<file path="src/rtl/mips_pkg.sv">
// Shared MIPS pipeline types: ALU ctrl encodings, memory-stage states and the write-back record.
package mips_pkg;

    localparam logic [3:0] CTRL_ADDIU = 4'b0000;
    localparam logic [3:0] CTRL_SW    = 4'b0001;
    localparam logic [3:0] CTRL_ADDU  = 4'b0010;
    localparam logic [3:0] CTRL_JAL   = 4'b0011;
    localparam logic [3:0] CTRL_LW    = 4'b0100;
    localparam logic [3:0] CTRL_OR    = 4'b0101;
    localparam logic [3:0] CTRL_BNE   = 4'b0110;

    typedef enum logic {
        IDLE     = 1'b0,
        MEM_WAIT = 1'b1
    } mem_state_t;

    typedef struct packed {
        logic [31:0] data;
        logic [4:0]  dest;
        logic        reg_write;
        logic        misaligned;
        logic        bus_err;
    } wb_rec_t;

endpackage

</file>
<file path="src/rtl/mem_access_stage.sv">
// Memory-access pipeline stage: passes ALU results through, or runs a req/ack
// data-memory transaction for lw/sw, delivering one registered write-back record per op.
module mem_access_stage
    import mips_pkg::*;
#(
    parameter int TIMEOUT_CYCLES = 16,
    parameter int ADDR_W         = 32
) (
    input  logic              clk,
    input  logic              rst_n,
    input  logic              in_valid,
    output logic              in_ready,
    input  logic [3:0]        in_ctrl,
    input  logic [31:0]       in_result,
    input  logic [31:0]       in_store_data,
    input  logic [4:0]        in_dest,
    input  logic              in_reg_write,
    output logic              mem_req,
    output logic              mem_we,
    output logic [ADDR_W-1:0] mem_addr,
    output logic [31:0]       mem_wdata,
    input  logic [31:0]       mem_rdata,
    input  logic              mem_ack,
    output logic              out_valid,
    input  logic              out_ready,
    output logic [31:0]       out_data,
    output logic [4:0]        out_dest,
    output logic              out_reg_write,
    output logic              out_misaligned,
    output logic              out_bus_err
);

    localparam int CNT_W = (TIMEOUT_CYCLES > 1) ? $clog2(TIMEOUT_CYCLES) : 1;
    localparam logic [CNT_W-1:0] TIMEOUT_LIMIT =
        CNT_W'((TIMEOUT_CYCLES > 0) ? TIMEOUT_CYCLES - 1 : 0);

    mem_state_t        state_q, state_d;
    logic [CNT_W-1:0]  cnt_q, cnt_d;
    logic              mem_req_q, mem_req_d;
    logic              mem_we_q, mem_we_d;
    logic [ADDR_W-1:0] mem_addr_q, mem_addr_d;
    logic [31:0]       mem_wdata_q, mem_wdata_d;
    logic [4:0]        wait_dest_q, wait_dest_d;
    logic              wait_reg_write_q, wait_reg_write_d;
    logic              out_valid_q, out_valid_d;
    wb_rec_t           rec_q, rec_d;

    logic is_mem_op;
    logic accept;

    // in_ready is forced low while reset is asserted, not just after it.
    assign in_ready  = rst_n && (state_q == IDLE) && (!out_valid_q || out_ready);
    assign accept    = in_valid && in_ready;
    assign is_mem_op = (in_ctrl == CTRL_LW) || (in_ctrl == CTRL_SW);

    // NOTE: every signal assigned in this block gets a default first, so no path leaves one unassigned and infers a latch.
    always_comb begin
        state_d          = state_q;
        cnt_d            = cnt_q;
        mem_req_d        = mem_req_q;
        mem_we_d         = mem_we_q;
        mem_addr_d       = mem_addr_q;
        mem_wdata_d      = mem_wdata_q;
        wait_dest_d      = wait_dest_q;
        wait_reg_write_d = wait_reg_write_q;
        out_valid_d      = out_valid_q;
        rec_d            = rec_q;

        if (out_valid_q && out_ready) begin
            out_valid_d = 1'b0;
        end

        unique case (state_q)
            IDLE: begin
                if (accept) begin
                    if (!is_mem_op) begin
                        out_valid_d = 1'b1;
                        rec_d       = '{data: in_result, dest: in_dest, reg_write: in_reg_write,
                                        misaligned: 1'b0, bus_err: 1'b0};
                    end else if (in_result[1:0] != 2'b00) begin
                        out_valid_d = 1'b1;
                        rec_d       = '{data: in_result, dest: in_dest, reg_write: 1'b0,
                                        misaligned: 1'b1, bus_err: 1'b0};
                    end else begin
                        state_d          = MEM_WAIT;
                        cnt_d            = '0;
                        mem_req_d        = 1'b1;
                        mem_we_d         = (in_ctrl == CTRL_SW);
                        mem_addr_d       = ADDR_W'(in_result);
                        mem_wdata_d      = in_store_data;
                        wait_dest_d      = in_dest;
                        wait_reg_write_d = in_reg_write;
                    end
                end
            end

            MEM_WAIT: begin
                // Ack takes priority over a timeout landing in the same cycle.
                if (mem_ack) begin
                    state_d     = IDLE;
                    mem_req_d   = 1'b0;
                    out_valid_d = 1'b1;
                    rec_d       = '{data:       mem_we_q ? 32'(mem_addr_q) : mem_rdata,
                                    dest:       wait_dest_q,
                                    reg_write:  mem_we_q ? 1'b0 : wait_reg_write_q,
                                    misaligned: 1'b0,
                                    bus_err:    1'b0};
                end else if ((TIMEOUT_CYCLES != 0) && (cnt_q == TIMEOUT_LIMIT)) begin
                    state_d     = IDLE;
                    cnt_d       = '0;
                    mem_req_d   = 1'b0;
                    out_valid_d = 1'b1;
                    rec_d       = '{data: 32'(mem_addr_q), dest: wait_dest_q, reg_write: 1'b0,
                                    misaligned: 1'b0, bus_err: 1'b1};
                end else begin
                    cnt_d = cnt_q + 1'b1;
                end
            end

            default: state_d = IDLE;
        endcase
    end

    // NOTE: sequential state uses non-blocking assignments so every flop samples pre-edge values.
    always_ff @(posedge clk or negedge rst_n) begin
        if (!rst_n) begin
            state_q          <= IDLE;
            cnt_q            <= '0;
            mem_req_q        <= 1'b0;
            mem_we_q         <= 1'b0;
            mem_addr_q       <= '0;
            mem_wdata_q      <= '0;
            wait_dest_q      <= '0;
            wait_reg_write_q <= 1'b0;
            out_valid_q      <= 1'b0;
            rec_q            <= '0;
        end else begin
            state_q          <= state_d;
            cnt_q            <= cnt_d;
            mem_req_q        <= mem_req_d;
            mem_we_q         <= mem_we_d;
            mem_addr_q       <= mem_addr_d;
            mem_wdata_q      <= mem_wdata_d;
            wait_dest_q      <= wait_dest_d;
            wait_reg_write_q <= wait_reg_write_d;
            out_valid_q      <= out_valid_d;
            rec_q            <= rec_d;
        end
    end

    assign mem_req        = mem_req_q;
    assign mem_we         = mem_we_q;
    assign mem_addr       = mem_addr_q;
    assign mem_wdata      = mem_wdata_q;
    assign out_valid      = out_valid_q;
    assign out_data       = rec_q.data;
    assign out_dest       = rec_q.dest;
    assign out_reg_write  = rec_q.reg_write;
    assign out_misaligned = rec_q.misaligned;
    assign out_bus_err    = rec_q.bus_err;

endmodule

</file>
<file path="config.mk">
export PLATFORM = asap7
export DESIGN_NAME = mem_access_stage
export DESIGN_NICKNAME = d
export VERILOG_FILES = /design/src/rtl/mips_pkg.sv /design/src/rtl/mem_access_stage.sv
export SDC_FILE = /design/constraint.sdc
export NUM_CORES = 1
export LEC_CHECK = 0
export ABC_AREA = 1
export BUFFER_PORTS_ARGS = -buffer_cell BUFx2_ASAP7_75t_R
export CORE_AREA = 1.5 1.5 17.8 14
export CORNER = WC
export CTS_CLUSTER_SIZE = 25
export DETAILED_ROUTE_END_ITERATION = 12
export DIE_AREA = 0 0 19.3 15.5
export GPL_ROUTABILITY_DRIVEN = 0
export GPL_TIMING_DRIVEN = 1
export PLACE_DENSITY = 0.82
export SYNTH_ARGS = -nofsm -noshare
export SYNTH_HDL_FRONTEND = slang
export SYNTH_SLANG_ARGS = --single-unit
</file>
<file path="constraint.sdc">
# times in ps, capacitances in fF
create_clock -name clk -period 540 [get_ports clk]
set_input_delay 81 -clock clk [delete_from_list [all_inputs] [get_ports clk]]
set_output_delay 81 -clock clk [all_outputs]
set_load 1 [all_outputs]
</file>
==> results of run 1 <==
## what timing repair did
action / 4_1_cts / 5_1_grt
setup endpoints to repair: 0 / 0
hold endpoints to repair: 77 / 0
setup buffers: 0 / 0
resized for setup: 0 / 0
hold buffers: 70 / 0
## sequential cells by signal (all words and copies together) (netlist names), 4 cells and up
register     count
out_dest         5
cnt_q            4
wait_dest_q      5
mem_wdata       32
mem_addr        32
out_data        32
## worst min path at each step
| stage | slack, ps | end | startpoint | cells past startpoint |
|---|---|---|---|---|
| 2_1_floorplan | 53 | cnt_q[0] | rst_n | 0 |
| 3_3_place_gp | 81 | mem_wdata[6] | mem_wdata[6] | 1 |
| 3_5_place_dp | 82 | mem_wdata[19] | mem_wdata[19] | 1 |
| 4_1_cts | 0.5 | mem_we | in_ctrl[3] | 3 |
| 5_1_grt | 1 | out_valid | out_ready | 3 |
| 6_report | 4 | mem_we | in_ctrl[3] | 3 |
## layout make-up
| class | count | area share |
|---|---|---|
| clock inverters | 4 | 0.002303 |
| flip-flops and latches | 118 | 0.3211 |
| repair buffers | 311 | 0.1663 |
| tie cells | 118 | 0.03705 |
| inverters | 152 | 0.04804 |
| multi-input cells | 484 | 0.3698 |
| clock buffers | 27 | 0.03653 |
| well taps | 90 | 0.01884 |
## routing by layer
metal	wire length (µm)	GRT usage	up-vias
M6	0	0	0
M3	1169	0.1972	609
M4	336	0.04246	148
M5	133	0.03476	2
M2	877	0.2305	4434
M1	-	-	3134
M7	0	0	-
## critical path: cells and delay by family, from the launching register on
family,cells,cell delay (ps)
buf+inv,3,177
flops,1,92
## synthesized netlist by cell type
cell         number
BUFx4f            5
NOR3x1            2
AO21x1            8
NAND2x1         187
BUFx6f            6
AND2x2            1
OAI21x1         142
INVx1           151
TIEHIx1           1
OA21x2            3
NOR2x2            4
NOR2x1           50
AOI21x1          38
DFFASRHQNx1     118
AND3x1            1
BUFx2            26
NAND3x2           1
XNOR2x2           2
XOR2x2            1
BUFx3            15
INVx2             1
OAI22x1           1
NAND3x1          39
OR3x1             1
NAND2x2           3
## logic make-up (layout without fill, tap and decap cells)
logic type / count (synthesis) / count (layout) / synth area share
AOI/OAI and AO/OA: 192 / 192 / 0.2058
xor gates and xnor gates: 3 / 3 / 0.004471
buffers and inverters: 204 / 494 / 0.1053
DFF: 118 / 118 / 0.4157
other: 1 / 118 / 0.0004064
and+or+nand+nor: 289 / 289 / 0.2684
## metrics by stage
stage | util | cells | instance area (µm²) | total power, µW | setup WS, ps
finish | 0.7054 | 1304 | 139.3 | 711.1 | 65.71
global route | 0.7054 | 1304 | 139.3 | 736.0 | 45.54
CTS | 0.7054 | 1304 | 139.3 | 714.7 | 59.30
detailed placement | 0.6521 | 1203 | 128.8 | 472.9 | 85.80
global placement | 0.6521 | 1203 | 128.8 | 469.7 | 91.65
floorplan | - | 924 | 112.7 | 396.2 | 148.1
## where the power goes
group          switching [µW]  internal (µW)
sequential               33.8            238
clock                    83.2            153
combinational             110           91.8
==> flow_summary.toml, run 1 <==
[run_status]
status = "finished clean"

[worst_setup_path]
critical_path_arrival_ps = 393
crit_end = "mem_we"
cp-start-kind = "flop"
startpoint = "mem_we"
criticalPathCategory = "reg2out"
cp_cell_sequence = "BUFx5, INVx1, BUFx2"
reg2reg_from = "state_q"
critPathCaptureType = "primary output"
worstReg2RegEnd = "mem_addr[10]"
cp_slowest_cell = "DFFASRHQNx1"
r2r_setup_slack_ps = 68
r2r.worst_path.cells = 7
worstPathRequired_ps = 459
slowest_delay_ps = 92
cp_max_fo = 33

[sta]
finalSetupViolCount = 0
setup_tns_ps = 0
rsz0062_at_grt = "no"
tightest_slew_ps = 196.4
finalClockSkew_ps = 7.511
drv_slew = 0
fin_hold_ws_ps = 4.104
maxSlewHeadroom = 0.3862
max_freq_mhz = 2108
min_period_ps = 474.3
finalHoldViolCount = 0
post-route-period-util = 0.8783

[worst_hold_path]
worstHoldPathType = "in2reg"

[cts]
cts_tree = "built"
htreeDepth = 4
cts_root_buf = "BUFx4"
cts_buffers = 17
insertion_delay_ps = 121
clkSinkCount = 118
cts_buffer_depth = 2
path_clk_slew_ps = 20

[yosys]
synth_area_um2 = 107.6
synth_warnings = 1
synth_cell_type_count = 25
ys_top_cells_by_area = "DFFASRHQNx1, OAI21x1, NAND2x1"
yosysTopAreaCell = "DFFASRHQNx1"
yosysSeqAreaShare = 0.4157
ys_ff_latch = 118
synth_top_area_frac = 0.4157
avgSynthCellArea_um2 = 0.1334
syn_inst = 807

[detailed_routing]
drc = 0
wl_mm = 2.517
postRouteAntennaNets = 0
vias = 8327
drtIter0Drc = 125
avgRoutedWirePerCell_um = 1.930
first_pass_iters = 4
drt-vias-per-instance = 6.386

[global_routing]
grt.overflow.total = 0
grt_usage = 0.1028
grt_pass1_wl_mm = 3.974
grt_max_degree = 69
grt_pass1_vias = 7905

[power]
power.leakage_uw = 1.264
p_per_area_nw_per_um2 = 5105
worst_ir_drop_vdd_v = 0.002427

[floorplan]
ios = 219
core_um2 = 197.5
dieArea_um2 = 299.2
die_x_um = 19.30
die-height_um = 15.50
start_util = 0.5449
row_count = 45

[layout]
syn_to_final_growth_pct = 29.44
final_cell_mix = "BUFx2, NAND2x1, INVx1"
regArea_um2 = 44.73
fillCellCount = 1041
final_common_cell = "BUFx2"
diodes = 0
num-nets-final = 1313
multi_input_area_um2 = 51.51
layout-drive-gt1-share = 0.2957

[placement]
hpwlAfterDp_mm = 1.885
port-buffer-count = 218

[run]
drv_cap = 0
(Power assumes the default switching activity.)
==> inputs of run 2 (changes only) <==
Settings changed: CORE_AREA 1.5 1.5 17.8 14 to 1.5 1.5 18.6 14.6, DIE_AREA 0 0 19.3 15.5 to 0 0 20.1 16.1, PLACE_DENSITY 0.82 to 0.76.
==> run 2 against run 1 <==
Against the previous run: global-route usage is 0.57 points lower; fmax decreased by 6.8%; non-clock buffer count grew 1; sequential cell count is the same; clock-buffer cell count is 2 higher; cell count is 0.61% higher; routed wire length increased by 1.8%; critical path type unchanged.
==> flow_summary.toml, run 2 (synthesized netlist as in run 1, its figures left out) <==
[run_status]
status = "finished clean"

[layout]
final_common_cell = "BUFx2"
diodes = 0
syn_to_final_growth_pct = 30.09
num-nets-final = 1314
layout-drive-gt1-share = 0.2969
final_cell_mix = "BUFx2, NAND2x1, INVx1"
design_area_um2 = 140.0
fillCellCount = 1183
fin_util = 0.6330

[worst_setup_path]
critPathCaptureType = "primary output"
criticalPathCategory = "reg2out"
slowest_delay_ps = 116
cp_cell_sequence = "BUFx3, INVx1, BUFx2"
cp_slowest_cell = "BUFx3"
cp_max_fo = 33
cp-start-kind = "flop"
worstPathRequired_ps = 459
critical_path_arrival_ps = 428

[power]
total_power_uw = 721.8
worst_ir_drop_vdd_v = 0.002166
p_per_area_nw_per_um2 = 5156
power.leakage_uw = 1.275

[global_routing]
grt_pass1_wl_mm = 4.031
grt.overflow.total = 0
grt_pass1_vias = 7814
grt_max_degree = 67
grt_usage = 0.09707

[cts]
clkSinkCount = 118
path_clk_slew_ps = 21
insertion_delay_ps = 122
cts_buffers = 17
cts_buffer_depth = 2
cts_root_buf = "BUFx4"
cts_tree = "built"
htreeDepth = 4
cts_setup_buffers = 0

[sta]
max_freq_mhz = 1965
finalClockSkew_ps = 7.723
postLayoutSetupSlackWorst_ps = 31.10
min_period_ps = 508.9
drv_slew = 0
rsz0062_at_grt = "no"
tightest_slew_ps = 274.5
finalHoldViolCount = 0
setup_tns_ps = 0
maxSlewHeadroom = 0.1423
finalSetupViolCount = 0
post-route-period-util = 0.9424

[placement]
place_ws_ps = 68.99
port-buffer-count = 218
hpwlAfterDp_mm = 1.871
place_area_um2 = 129.1

[floorplan]
dieArea_um2 = 323.6
core_um2 = 221.1
row_count = 48
die-height_um = 16.10
ios = 219
die_x_um = 20.10
start_util = 0.4866

[worst_hold_path]
worstHoldPathType = "in2reg"

[detailed_routing]
wl_mm = 2.562
postRouteAntennaNets = 0
drt-m2-wl_um = 924
first_pass_iters = 4
drc = 0
m3_length_mm = 1.186
vias = 8339
dr_wl_m4_um = 317
drt-vias-per-instance = 6.356
avgRoutedWirePerCell_um = 1.953
drtIter0Drc = 113

[run]
drv_cap = 0
run 2: cell count changes in the layout (fill, tap and decap cells not counted), sizes merged:
cell,before,now
INV,156,155
BUF,338,341
run 2: final timing paths:
path                               from            to  slack, ps  cells after the start
setup / recovery                 mem_we        mem_we         31                      3
hold / removal                out_ready     out_valid          7                      3
setup reg to reg                state_q   out_dest[0]         48                      5
hold reg to reg            mem_wdata[4]  mem_wdata[4]         82                      1
max in group asynchronous         rst_n       mem_req        415                      3
min in group asynchronous         rst_n  mem_addr[14]         29                      3
run 2: final cells by class:
type,instances,area (µm²),share of cell area
Clock buffer,29,5.438,0.03885
Clock inverter,3,0.2479,0.001770
Inverter,152,6.692,0.04780
Multi-Input combinational cell,484,51.51,0.3679
Sequential cell,118,44.73,0.3195
Tap cell,96,2.799,0.02000
Tie cell,118,5.161,0.03687
Timing Repair Buffer,312,23.42,0.1673
run 2: what timing repair did:
item | in CTS | in global routing
hold buffers | 72 | 0
endpoints found under the hold margin | 85 | 0
setup endpoints to repair | 0 | 0
resized for setup | 0 | 0
run 2: critical path: cells and delay by family (launching register included):
family	cells	cell delay, ps
buffers and inverters	3	214
DFF	1	91
run 2: metrics by stage:
stage | instances | hold slack (ps)
5_1_grt | 1312 | 0.8542
4_1_cts | 1312 | 3.413
2_1_floorplan | 924 | 52.75
6_report | 1312 | 7.222
3_5_place_dp | 1208 | 82.13
3_3_place_gp | 1208 | 81.34
run 2: per-layer routing:
metal	up-vias	global-route usage	part of all wire
M2	4505	0.2231	0.36
M5	0	0.03202	0.052
M1	3137	-	-
M3	557	0.1831	0.46
M6	0	0	0
M7	-	0	0
M4	140	0.03910	0.12
run 2: power breakdown:
part | internal (µW) | switching, µW | leakage, µW
clock network | 162 | 83.1 | 0.114
registers | 238 | 33.4 | 0.306
logic | 92.8 | 111 | 0.856
total | 493 | 227 | 1.28
==> inputs of run 3 (changes only) <==
Settings changed: BUFFER_PORTS_ARGS -buffer_cell BUFx2_ASAP7_75t_R to -buffer_cell BUFx4_ASAP7_75t_R, GPL_TIMING_DRIVEN 1 to 0.
==> run 3 against run 2 <==
Against the previous run: design area is 6.7% higher; setup slack better by 5.2 ps; power is 0.63% higher; cell count is 2.4% higher; sequential share of layout area is 2.0 points lower; fmax is 1.0% higher; critical path depth is 9 higher; clock power is 11% lower; combinational power is 17% higher; core utilization is 4.3 points higher; clock skew is 0.48 ps higher; first-iteration DRC count is 1.8% lower.
==> flow_summary.toml, run 3 (synthesized netlist as in run 1, its figures left out) <==
[power]
p_per_area_nw_per_um2 = 4862
worst_ir_drop_vdd_v = 0.002029
power.leakage_uw = 1.502

[detailed_routing]
first_pass_iters = 5
drt-vias-per-instance = 6.190
vias = 8313
postRouteAntennaNets = 0
avgRoutedWirePerCell_um = 2.008
drc = 0
wl_mm = 2.697
drtIter0Drc = 111

[worst_setup_path]
criticalPathCategory = "in2reg"
cp_max_fo = 46
path_delay_family = "buffers and inverters"
cp-start-kind = "input pin"
slowest_delay_ps = 55
cp.depth = 12
worst-path-buf-inv = 7
critical_path_arrival_ps = 583
cp_slowest_cell = "BUFx3"
cp_cell_sequence = "BUFx2, BUFx5, BUFx24, BUFx16f, BUFx16f, NAND2x2, NOR2x2, NAND2x2, NOR2x2, BUFx3, BUFx3, OAI21x1"
worstPathRequired_ps = 620
critPathCaptureType = "flop"
r2r.worst_path.cells = 7

[placement]
port-buffer-count = 217
place_area_um2 = 138.8
hpwlAfterDp_mm = 2.058
place_ws_ps = -55.36

[global_routing]
grt_pass1_wl_mm = 4.176
grt.overflow.total = 0
grt_pass1_vias = 7846
grt_usage = 0.1015
grt_max_degree = 47

[cts]
htreeDepth = 4
cts_tree = "built"
cts_setup_buffers = 0
clkSinkCount = 118
cts_buffer_depth = 2
ctsResizeCount = 0
cts_buffers = 17
path_clk_slew_ps = 24
ctsHoldBuffers = 55
cts_root_buf = "BUFx4"
insertion_delay_ps = 124

[sta]
maxSlewHeadroom = 0.6037
max_freq_mhz = 1986
post-route-period-util = 0.9327
finalClockSkew_ps = 8.201
drv_slew = 0
tightest_slew_ps = 126.8
rsz0062_at_grt = "no"
finalSetupViolCount = 0
postLayoutSetupSlackWorst_ps = 36.35
finalHoldViolCount = 0
min_period_ps = 503.7

[floorplan]
ios = 219
start_util = 0.4866
row_count = 48
core_um2 = 221.1
die_x_um = 20.10
dieArea_um2 = 323.6
die-height_um = 16.10

[layout]
layout-drive-gt1-share = 0.3136
diodes = 0
design_area_um2 = 149.4
final_cell_mix = "BUFx4, NAND2x1, INVx1"
num-nets-final = 1345
syn_to_final_growth_pct = 38.84
final_common_cell = "BUFx4"

[worst_hold_path]
worstHoldPathType = "in2async"

[run]
drv_cap = 0

[run_status]
status = "finished clean"
run 3: cell type report:
| class | instances | area, µm² |
|---|---|---|
| well taps | 96 | 2.799 |
| flip-flops and latches | 118 | 44.73 |
| tie cells | 118 | 5.161 |
| inverters | 152 | 6.663 |
| plain buffers | 52 | 4.666 |
| multi-input cells | 484 | 51.51 |
| clock inverters | 15 | 2.100 |
| fillers | 1253 | 71.73 |
| repair buffers | 291 | 28.42 |
| clock buffers | 17 | 3.368 |
run 3: report_power, final:
group / switching [µW] / total (µW) / internal [µW]
sequential: 32.8 / 271 / 238
combinational: 111 / 238 / 126
clock: 101 / 217 / 115
total: 245 / 726 / 480
run 3: metal layers:
layer / up-vias / GRT usage / routed length, µm
M7: - / 0 / 0
M5: 0 / 0.03589 / 147
M2: 4445 / 0.2342 / 1030
M6: 0 / 0 / 0
M4: 140 / 0.04340 / 322
M1: 3199 / - / -
M3: 529 / 0.1869 / 1197
run 3: stage by stage:
step                      hold WS, ps    util  setup TNS [ps]  instances  total power (µW)
final                           3.812  0.6756               0       1343             726.4
after global routing           0.9899  0.6756               0       1343             753.2
after CTS                      0.2993  0.6704               0       1327             729.2
after detailed placement        82.17  0.6275           -4717       1240             508.5
after global placement          81.18  0.6226           -9239       1237             504.6
after floorplan                 52.75       -               0        924             396.2
run 3: worst paths after layout:
check	from	end	slack [ps]
max	rst_n	mem_wdata[4]	36
min	rst_n	mem_addr[20]	4
max reg2reg	cnt_q[0]	out_dest[1]	97
min reg2reg	mem_wdata[8]	mem_wdata[8]	81
max in group asynchronous	rst_n	mem_addr[28]	383
min in group clk	in_reg_write	wait_reg_write_q	6
run 3: worst min-delay path, stage by stage:
cell	delay [ps]
BUFx2	19
BUFx5	29
BUFx24	37
